$ cat config.mk
export PLATFORM = ihp-sg13g2
export DESIGN_NAME = bsearch_engine_flat
export DESIGN_NICKNAME = d
export VERILOG_FILES = /design/src/rtl/bsearch_engine_if.sv /design/src/rtl/bsearch_engine.sv /design/src/flat_wrapper.sv
export SDC_FILE = /design/constraint.sdc
export NUM_CORES = 1
export LEC_CHECK = 0
export BUFFER_PORTS_ARGS = -buffer_cell sg13g2_buf_4
export CAP_MARGIN = 10
export CORE_UTILIZATION = 40
export CTS_CLUSTER_DIAMETER = 50
export CTS_CLUSTER_SIZE = 4
export DETAILED_ROUTE_END_ITERATION = 8
export REMOVE_ABC_BUFFERS = 1
export SYNTH_ARGS = -nofsm -noshare
export SYNTH_HDL_FRONTEND = slang
export SYNTH_SLANG_ARGS = --single-unit
$ cat constraint.sdc
create_clock -name clk -period 2.67 [get_ports clk]
set_input_delay 0 -clock clk [delete_from_list [all_inputs] [get_ports clk]]
set_output_delay 0 -clock clk [all_outputs]
set_load 0.03 [all_outputs]
$ cat src/rtl/bsearch_engine_if.sv
// Request/response and memory-read signals of the binary search engine.
// The client (master) owns the request inputs and returns the memory read data.
interface bsearch_engine_if #(
  parameter int DATA_WIDTH = 8,
  parameter int ADDR_WIDTH = 5
);
  logic                  start;
  logic [DATA_WIDTH-1:0] target;
  logic                  mode;
  logic [ADDR_WIDTH:0]   n_entries;
  logic [ADDR_WIDTH-1:0] mem_addr;
  logic                  mem_rd_en;
  logic [DATA_WIDTH-1:0] mem_rdata;
  logic                  busy;
  logic                  done;
  logic                  found;
  logic [ADDR_WIDTH:0]   result_idx;

  modport master (
    output start, target, mode, n_entries, mem_rdata,
    input  mem_addr, mem_rd_en, busy, done, found, result_idx
  );

  modport slave (
    input  start, target, mode, n_entries, mem_rdata,
    output mem_addr, mem_rd_en, busy, done, found, result_idx
  );
endinterface

$ cat src/rtl/bsearch_engine.sv
// Binary search over an ascending table held in an external memory with
// RD_LATENCY-cycle reads; supports exact-match and lower-bound modes.
module bsearch_engine #(
  parameter int DATA_WIDTH = 8,
  parameter int ADDR_WIDTH = 5,
  parameter int RD_LATENCY = 1
) (
  input logic             clk,
  input logic             reset,
  bsearch_engine_if.slave bus
);
  localparam logic [1:0] WAIT_LAST = 2'((RD_LATENCY > 1) ? (RD_LATENCY - 2) : 0);

  typedef enum logic [2:0] {
    S_IDLE, S_ISSUE, S_WAIT, S_COMPARE, S_DONE
  } state_t;

  state_t                state_reg, state_next;
  logic [ADDR_WIDTH:0]   lo_reg, hi_reg;
  logic [DATA_WIDTH-1:0] target_reg;
  logic                  mode_reg;
  logic                  found_reg;
  logic [1:0]            wait_cnt_reg;

  // hi never exceeds 2^ADDR_WIDTH, so mid < hi always fits the address bus
  logic [ADDR_WIDTH:0]   mid, lo_upd, hi_upd;
  logic                  rd_less, rd_equal, exact_hit;

  always_comb begin
    mid       = lo_reg + ((hi_reg - lo_reg) >> 1);
    rd_less   = bus.mem_rdata < target_reg;
    rd_equal  = bus.mem_rdata == target_reg;
    lo_upd    = rd_less ? (mid + 1'b1) : lo_reg;
    hi_upd    = rd_less ? hi_reg : mid;
    exact_hit = !mode_reg && rd_equal;
  end

  always_ff @(posedge clk) begin
    if (reset) state_reg <= S_IDLE;
    else       state_reg <= state_next;
  end

  always_comb begin
    state_next = state_reg;
    case (state_reg)
      S_IDLE:    if (bus.start) state_next = (bus.n_entries != '0) ? S_ISSUE : S_DONE;
      S_ISSUE:   state_next = (RD_LATENCY == 1) ? S_COMPARE : S_WAIT;
      S_WAIT:    if (wait_cnt_reg == WAIT_LAST) state_next = S_COMPARE;
      S_COMPARE: state_next = (exact_hit || lo_upd == hi_upd) ? S_DONE : S_ISSUE;
      S_DONE:    if (!bus.start) state_next = S_IDLE;
      default:   state_next = S_IDLE;
    endcase
  end

  // Request inputs are only sampled in IDLE, so changes while busy are ignored.
  always_ff @(posedge clk) begin
    if (reset) begin
      lo_reg       <= '0;
      hi_reg       <= '0;
      target_reg   <= '0;
      mode_reg     <= 1'b0;
      found_reg    <= 1'b0;
      wait_cnt_reg <= '0;
    end else begin
      case (state_reg)
        S_IDLE: if (bus.start) begin
          target_reg <= bus.target;
          mode_reg   <= bus.mode;
          lo_reg     <= '0;
          hi_reg     <= bus.n_entries;
          found_reg  <= 1'b0;
        end
        S_ISSUE: wait_cnt_reg <= '0;
        S_WAIT:  wait_cnt_reg <= wait_cnt_reg + 1'b1;
        S_COMPARE: begin
          if (rd_equal) found_reg <= 1'b1;
          // An exact hit collapses the window onto mid so DONE reports lo.
          if (exact_hit) begin
            lo_reg <= mid;
            hi_reg <= mid;
          end else begin
            lo_reg <= lo_upd;
            hi_reg <= hi_upd;
          end
        end
        default: ;
      endcase
    end
  end

  always_comb begin
    bus.busy       = (state_reg == S_ISSUE) || (state_reg == S_WAIT) || (state_reg == S_COMPARE);
    bus.done       = state_reg == S_DONE;
    bus.found      = (state_reg == S_DONE) && found_reg;
    bus.result_idx = (state_reg == S_DONE) ? lo_reg : '0;
    bus.mem_rd_en  = state_reg == S_ISSUE;
    bus.mem_addr   = (state_reg == S_ISSUE) ? mid[ADDR_WIDTH-1:0] : '0;
  end
endmodule

$ cat src/flat_wrapper.sv
// flat-port wrapper written by rule: the top's interface ports become plain ports
module bsearch_engine_flat 
#(
  parameter int DATA_WIDTH = 8,
  parameter int ADDR_WIDTH = 5,
  parameter int RD_LATENCY = 1
)
  (clk, reset, bus_start, bus_target, bus_mode, bus_n_entries, bus_mem_rdata, bus_mem_addr, bus_mem_rd_en, bus_busy, bus_done, bus_found, bus_result_idx);
  bsearch_engine_if #(.DATA_WIDTH(DATA_WIDTH), .ADDR_WIDTH(ADDR_WIDTH)) bus_i ();
  input logic clk;
  input logic reset;
  input wire logic [$bits(bus_i.start)-1:0] bus_start;
  input wire logic [$bits(bus_i.target)-1:0] bus_target;
  input wire logic [$bits(bus_i.mode)-1:0] bus_mode;
  input wire logic [$bits(bus_i.n_entries)-1:0] bus_n_entries;
  input wire logic [$bits(bus_i.mem_rdata)-1:0] bus_mem_rdata;
  output wire logic [$bits(bus_i.mem_addr)-1:0] bus_mem_addr;
  output wire logic [$bits(bus_i.mem_rd_en)-1:0] bus_mem_rd_en;
  output wire logic [$bits(bus_i.busy)-1:0] bus_busy;
  output wire logic [$bits(bus_i.done)-1:0] bus_done;
  output wire logic [$bits(bus_i.found)-1:0] bus_found;
  output wire logic [$bits(bus_i.result_idx)-1:0] bus_result_idx;
  assign bus_i.start = bus_start;
  assign bus_i.target = bus_target;
  assign bus_i.mode = bus_mode;
  assign bus_i.n_entries = bus_n_entries;
  assign bus_i.mem_rdata = bus_mem_rdata;
  assign bus_mem_addr = bus_i.mem_addr;
  assign bus_mem_rd_en = bus_i.mem_rd_en;
  assign bus_busy = bus_i.busy;
  assign bus_done = bus_i.done;
  assign bus_found = bus_i.found;
  assign bus_result_idx = bus_i.result_idx;
  bsearch_engine #(.DATA_WIDTH(DATA_WIDTH), .ADDR_WIDTH(ADDR_WIDTH), .RD_LATENCY(RD_LATENCY)) u_core (.clk(clk), .reset(reset), .bus(bus_i));
endmodule
==> results of run 1 <==
worst paths after layout:
| check | from | to | cells past startpoint |
|---|---|---|---|
| max | u_core.hi_reg[2] | u_core.state_reg[0] | 13 |
| min | bus_n_entries[0] | u_core.hi_reg[0] | 3 |
| max reg2reg | u_core.hi_reg[2] | u_core.state_reg[0] | 13 |
| min reg2reg | u_core.target_reg[6] | u_core.target_reg[6] | 2 |
critical path, cell delays in order (launching register included):
cell	delay, ns
dfrbpq_1	0.27
xor2_1	0.20
buf_1	0.16
nor4_1	0.19
nor3_2	0.09
a221oi_1	0.19
buf_1	0.17
a22oi_1	0.09
or2_1	0.12
nor4_1	0.23
nand2_2	0.16
xor2_1	0.17
o21ai_1	0.10
a221oi_1	0.15
synth_stat cells (2+ instances only):
master	count	area, um^2
buf_8	4	94.35
xor2_1	11	159.7
nor2b_1	7	63.50
a221oi_1	8	116.1
or3_1	2	25.40
nand4_1	14	152.4
buf_1	27	196.0
inv_1	19	103.4
and2_1	16	145.2
a21oi_1	42	381.0
nand3_1	18	163.3
nor2_1	38	275.8
nand2_1	42	304.8
buf_2	4	36.29
o21ai_1	34	308.4
mux2_1	4	72.58
nand2b_1	18	163.3
or2_1	5	45.36
nor4_1	11	119.8
buf_4	3	43.55
nand3b_1	3	38.10
xnor2_1	13	188.7
nor3_1	10	90.72
and3_1	3	38.10
a21o_1	5	63.50
a22oi_1	18	195.3
dfrbpq_1	27	1323
kinds of logic (layout without fill, tap and decap cells):
group | Yosys count | in the layout | share of synthesized area, %
other | 1 | 27 | 0.1445
DFF | 27 | 27 | 26.34
xor gates and xnor gates | 24 | 24 | 6.937
and+or+nand+nor | 193 | 193 | 34.11
AOI/OAI and AO/OA | 107 | 107 | 21.20
buffers and inverters | 57 | 105 | 9.430
muxes | 5 | 5 | 1.843
layer usage:
| metal | vias to the layer above | GRT usage (%) |
|---|---|---|
| Metal5 | - | 0 |
| Metal2 | 1377 | 18.74 |
| Metal3 | 88 | 11.45 |
| Metal1 | 1574 | - |
| Metal4 | 3 | 0 |
layout by cell type (no fill, tap or decap):
cell	netlist	layout
a22oi_1	18	18
or2_1	5	5
inv_1	19	20
dfrbpq_1	27	27
xnor2_1	13	13
mux2_2	1	1
or3_1	2	2
nand3_1	18	18
dlygate4sd3_1	0	10
nand3b_1	3	3
buf_4	3	45
nand4_1	14	14
nand2_1	42	42
and2_2	1	1
a21oi_1	42	42
a21o_1	5	5
buf_1	27	29
and2_1	16	16
nand2b_2	1	1
nor2_1	38	38
nor4_1	11	11
o21ai_1	34	34
nand2b_1	18	18
a221oi_1	8	8
nor4_2	1	1
nor2b_1	7	7
nand2_2	1	1
and3_1	3	3
buf_2	4	1
nor3_1	10	10
mux2_1	4	4
xor2_1	11	11
tiehi	1	27
nor3_2	1	1
nor2b_2	1	1
stage by stage:
step	cell area, um^2	power, mW	hold WS, ns
after global routing	5882	1.288	0.03854
after detailed placement	5641	1.052	0.1455
after global placement	5641	1.047	0.1415
after floorplan	4841	0.9075	0.05272
final	5882	1.218	0.03156
after CTS	5882	1.218	0.02960
report_power, final:
group / switching (mW) / internal, mW
clock: 0.0881 / 0.0706
combinational: 0.247 / 0.168
sequential: 0.0366 / 0.606
layout make-up:
class | count | share of cell area [%]
Timing Repair Buffer | 80 | 16.38
Clock buffer | 5 | 1.234
Clock inverter | 1 | 0.09254
Inverter | 19 | 1.758
Tie cell | 27 | 3.331
Sequential cell | 27 | 22.49
Multi-Input combinational cell | 329 | 54.72
==> flow_metrics.tcl, run 1 <==
set metrics [dict create \
    routedWlPerCell_um 23.42 \
    synth_warnings 1 \
    setup_slack_ns 0.2372 \
    status "completed" \
    grt_pass1_wl_um 18660 \
    hold_buffers 10 \
    path_clk_slew_ns 0.05 \
    antenna_found_initial 0 \
    nets 515 \
    grt_overflow 0 \
    critical_path_required_ns 2.73 \
    r2r_slack_ns 0.24 \
    postSynthAreaPerCell_um2 12.13 \
    cts-root-buf "buf_4" \
    power.density_nw_per_um2 207.0 \
    setup_violations 0 \
    synthesis.area_um2 5022 \
    ys_seq_elements 27 \
    cts_post_setup_buffers_inserted 0 \
    wl_metal3_um 4956 \
    area_growth_pct 17.12 \
    pre_cts_slack_ns 0.2899 \
    num_rows 29 \
    seq_area_um2 1323 \
    synthFlopType "dfrbpq_1" \
    grt_pass1_vias 3075 \
    wl_metal2_um 5975 \
    finalCriticalPeriod_ns 2.433 \
    drt-vias-per-instance 6.234 \
    clock_path_buffers 2 \
    ir_worst_vdd_mv 4.738 \
    critPathKind "register to register" \
    cts_tree "built" \
    postRouteAntennaNets 0 \
    synth_cell_types 35 \
    cp-end-kind "register" \
    die-area_um2 21620 \
    max_freq_mhz 411.1 \
    cp_max_fo 7 \
    io-pin-count 41 \
    cts_max_level 2 \
    drv_slew 0 \
    diodes 0 \
    syn_inst 414 \
    fin_cells 488 \
    hpwl_um 9217 \
    multiInputGateArea_um2 3219 \
    cap_violations 0 \
    gp_congestion 0.5224 \
    core-area_um2 12210 \
    hold_viol 0 \
    route.top_layer_used "Metal5" \
    route.detailed.drc 0 \
    cts_resized 0 \
    wirelength_um 11430 \
    start_util_pct 41.14 \
    drtPass1Iterations 4 \
    drv_fanout 0 \
    finalSetupTns_ns 0 \
    fin_crit_sh_pct 91.12 \
    track_usage_pct 7.331 \
    rsz0062_at_grt "false" \
    clk_latency_ns 0.20 \
    final_util_pct 48.19 \
    drtIter0Drc 254 \
    drive_above_1_share_pct 10.86 \
    critPathLaunchType "register" \
    power_leakage_nw 410.8 \
    dr_wl_metal4_um 448 \
    placedCellCount 472 \
    grt_start_max_net_pins 9 \
    clock_sinks 27 \
    die_h_um 147.1 \
    vias 3042 \
    die_x_um 147.1 \
    min_path_type "input port to register" \
    worstPathArrival_ns 2.49 \
    nWellTaps 0 \
    portBuffers 40 \
    largest_register_ffs 8 \
    slew_headroom_pct 85.63 \
    worstMarginPinSlew_ns 0.3603 \
    cts_inserted_buffers 5 \
    fillers 797 \
    ys_seq_area_share_pct 26.34 \
    finClkSkew_ns 0.005968 \
]
No activity file was read; power rests on OpenSTA's default activity.
==> run 2, diff against run 1 <==
--- a/config.mk
+++ b/config.mk
@@ -7,10 +7,11 @@
 export LEC_CHECK = 0
 export BUFFER_PORTS_ARGS = -buffer_cell sg13g2_buf_4
 export CAP_MARGIN = 10
-export CORE_UTILIZATION = 40
+export CORE_UTILIZATION = 60
 export CTS_CLUSTER_DIAMETER = 50
 export CTS_CLUSTER_SIZE = 4
 export DETAILED_ROUTE_END_ITERATION = 8
+export PLACE_DENSITY = 0.82
 export REMOVE_ABC_BUFFERS = 1
 export SYNTH_ARGS = -nofsm -noshare
 export SYNTH_HDL_FRONTEND = slang
==> flow_metrics.tcl, run 2 (same netlist as run 1, synthesis figures left out) <==
set metrics [dict create \
    status "completed" \
    cp_cell_sequence "xor2_1 > xnor2_1 > a221oi_1 > o21ai_1 > and2_2 > mux2_1 > nor4_1 > nand2_2 > xor2_1 > o21ai_1 > a221oi_1" \
    finalSetupTns_ns 0 \
    grt_pass1_wl_um 17800 \
    hold_path_depth 3 \
    area_growth_pct 17.12 \
    worstMarginPinSlew_ns 0.3492 \
    finClkSkew_ns 0.005484 \
    cp_max_fo 8 \
    nets 515 \
    min-delay-start "bus_n_entries[2]" \
    clk_latency_ns 0.20 \
    wirelength_um 11120 \
    cp_top_family "compound AO/OA/AOI/OAI gates" \
    r2r_slack_ns 0.24 \
    critPathSlowestCell "xor2_1" \
    start_util_pct 63.34 \
    drv_slew 0 \
    setup_violations 0 \
    io-pin-count 41 \
    cap_violations 0 \
    gp_congestion 0.5168 \
    clock_path_buffers 2 \
    postRouteAntennaNets 0 \
    cts_tree "built" \
    path_clk_slew_ns 0.05 \
    fillers 396 \
    ir_worst_vdd_mv 1.957 \
    critical_path_required_ns 2.72 \
    hpwl_um 8824 \
    r2r_cells 11 \
    slew_headroom_pct 86.07 \
    vias 3086 \
    path_buf_inv 0 \
    power.density_nw_per_um2 207.0 \
    drt-vias-per-instance 6.324 \
    critPathMaxStageDelay_ns 0.30 \
    diodes 0 \
    drv_fanout 0 \
    power_leakage_nw 158.8 \
    drtPass1Iterations 5 \
    die_h_um 126.5 \
    r2r-start "u_core.lo_reg[2]" \
    critPathLaunchType "register" \
    hold_viol 0 \
    fin_crit_sh_pct 90.88 \
    die-area_um2 16000 \
    clock_sinks 27 \
    core-area_um2 7929 \
    grt_pass1_vias 2947 \
    largest_register_ffs 8 \
    cp-end-kind "register" \
    antenna_found_initial 0 \
    nWellTaps 0 \
    final_common_cell "buf_4" \
    drive_above_1_share_pct 10.86 \
    route.detailed.drc 0 \
    cts_inserted_buffers 5 \
    grt_start_max_net_pins 9 \
    cts_resized 0 \
    finalCriticalPeriod_ns 2.426 \
    grt_overflow 0 \
    reg2reg_to "u_core.state_reg[0]" \
    portBuffers 40 \
    max_freq_mhz 412.1 \
    min_path_type "input port to register" \
    routedWlPerCell_um 22.79 \
    final_util_pct 74.19 \
    multiInputGateArea_um2 3219 \
    rsz0062_at_grt "false" \
    critPathKind "register to register" \
    seq_area_um2 1323 \
    die_x_um 126.5 \
    num_rows 23 \
    track_usage_pct 9.619 \
    cts_max_level 2 \
    cts-root-buf "buf_4" \
    final_cell_mix "buf_4 (45), a21oi_1 (42), nand2_1 (42)" \
    whs_endpoint "u_core.hi_reg[2]" \
    drtIter0Drc 213 \
    worstPathArrival_ns 2.47 \
]
-- run 2: final cells by class --
type	count	share of cell area, %
flip-flops and latches	27	22.49
inverters	19	1.758
repair buffers	80	16.38
multi-input cells	329	54.72
tie cells	27	3.331
clock buffers	5	1.234
clock inverters	1	0.09254
-- run 2: repair_timing --
action | 4_1_cts | 5_1_grt
setup buffers | 0 | 2
endpoints found under the hold margin | 14 | 0
endpoints found under the setup margin | 0 | 1
hold buffers | 10 | 0
-- run 2: worst reg2reg max path, stage delays in order (launching register included) --
cell	delay [ns]
dfrbpq_1	0.29
xor2_1	0.30
xnor2_1	0.15
a221oi_1	0.12
o21ai_1	0.25
and2_2	0.23
mux2_1	0.18
nor4_1	0.20
nand2_2	0.15
xor2_1	0.14
o21ai_1	0.09
a221oi_1	0.18
-- run 2: power breakdown --
part           switching (mW)  total (mW)  internal, mW
Combinational           0.251       0.420         0.169
Sequential             0.0335       0.640         0.606
Clock                  0.0868       0.157        0.0705
Total                   0.372        1.22         0.846
-- run 2: per-layer routing --
layer / vias up / GRT usage, % / wire, um
Metal1: 1577 / - / -
Metal5: - / 0 / 22
Metal2: 1390 / 25.56 / 5851
Metal3: 114 / 14.28 / 4650
Metal4: 5 / 0 / 600
-- run 2: worst max-delay path by stage --
stage | from | end | depth (start not counted)
after global placement | u_core.lo_reg[2] | u_core.state_reg[0] | 11
after detailed placement | u_core.lo_reg[2] | u_core.state_reg[0] | 11
after floorplan | u_core.lo_reg[1] | u_core.state_reg[0] | 11
final | u_core.lo_reg[2] | u_core.state_reg[0] | 11
after global routing | u_core.lo_reg[2] | u_core.state_reg[0] | 11
after CTS | u_core.lo_reg[2] | u_core.state_reg[0] | 11
-- run 2: metrics by stage --
step                std cells  cell area, um^2  worst slack [ns]  power [mW]  hold slack [ns]
floorplan                 402             4841            0.4606      0.9075          0.05272
global placement          470             5626            0.3948       1.037           0.1580
detailed placement        470             5626            0.2215       1.051           0.1600
CTS                       486             5868            0.1908       1.214          0.02519
global route              488             5882           0.04946       1.280          0.01237
finish                    488             5882            0.2435       1.217          0.02942
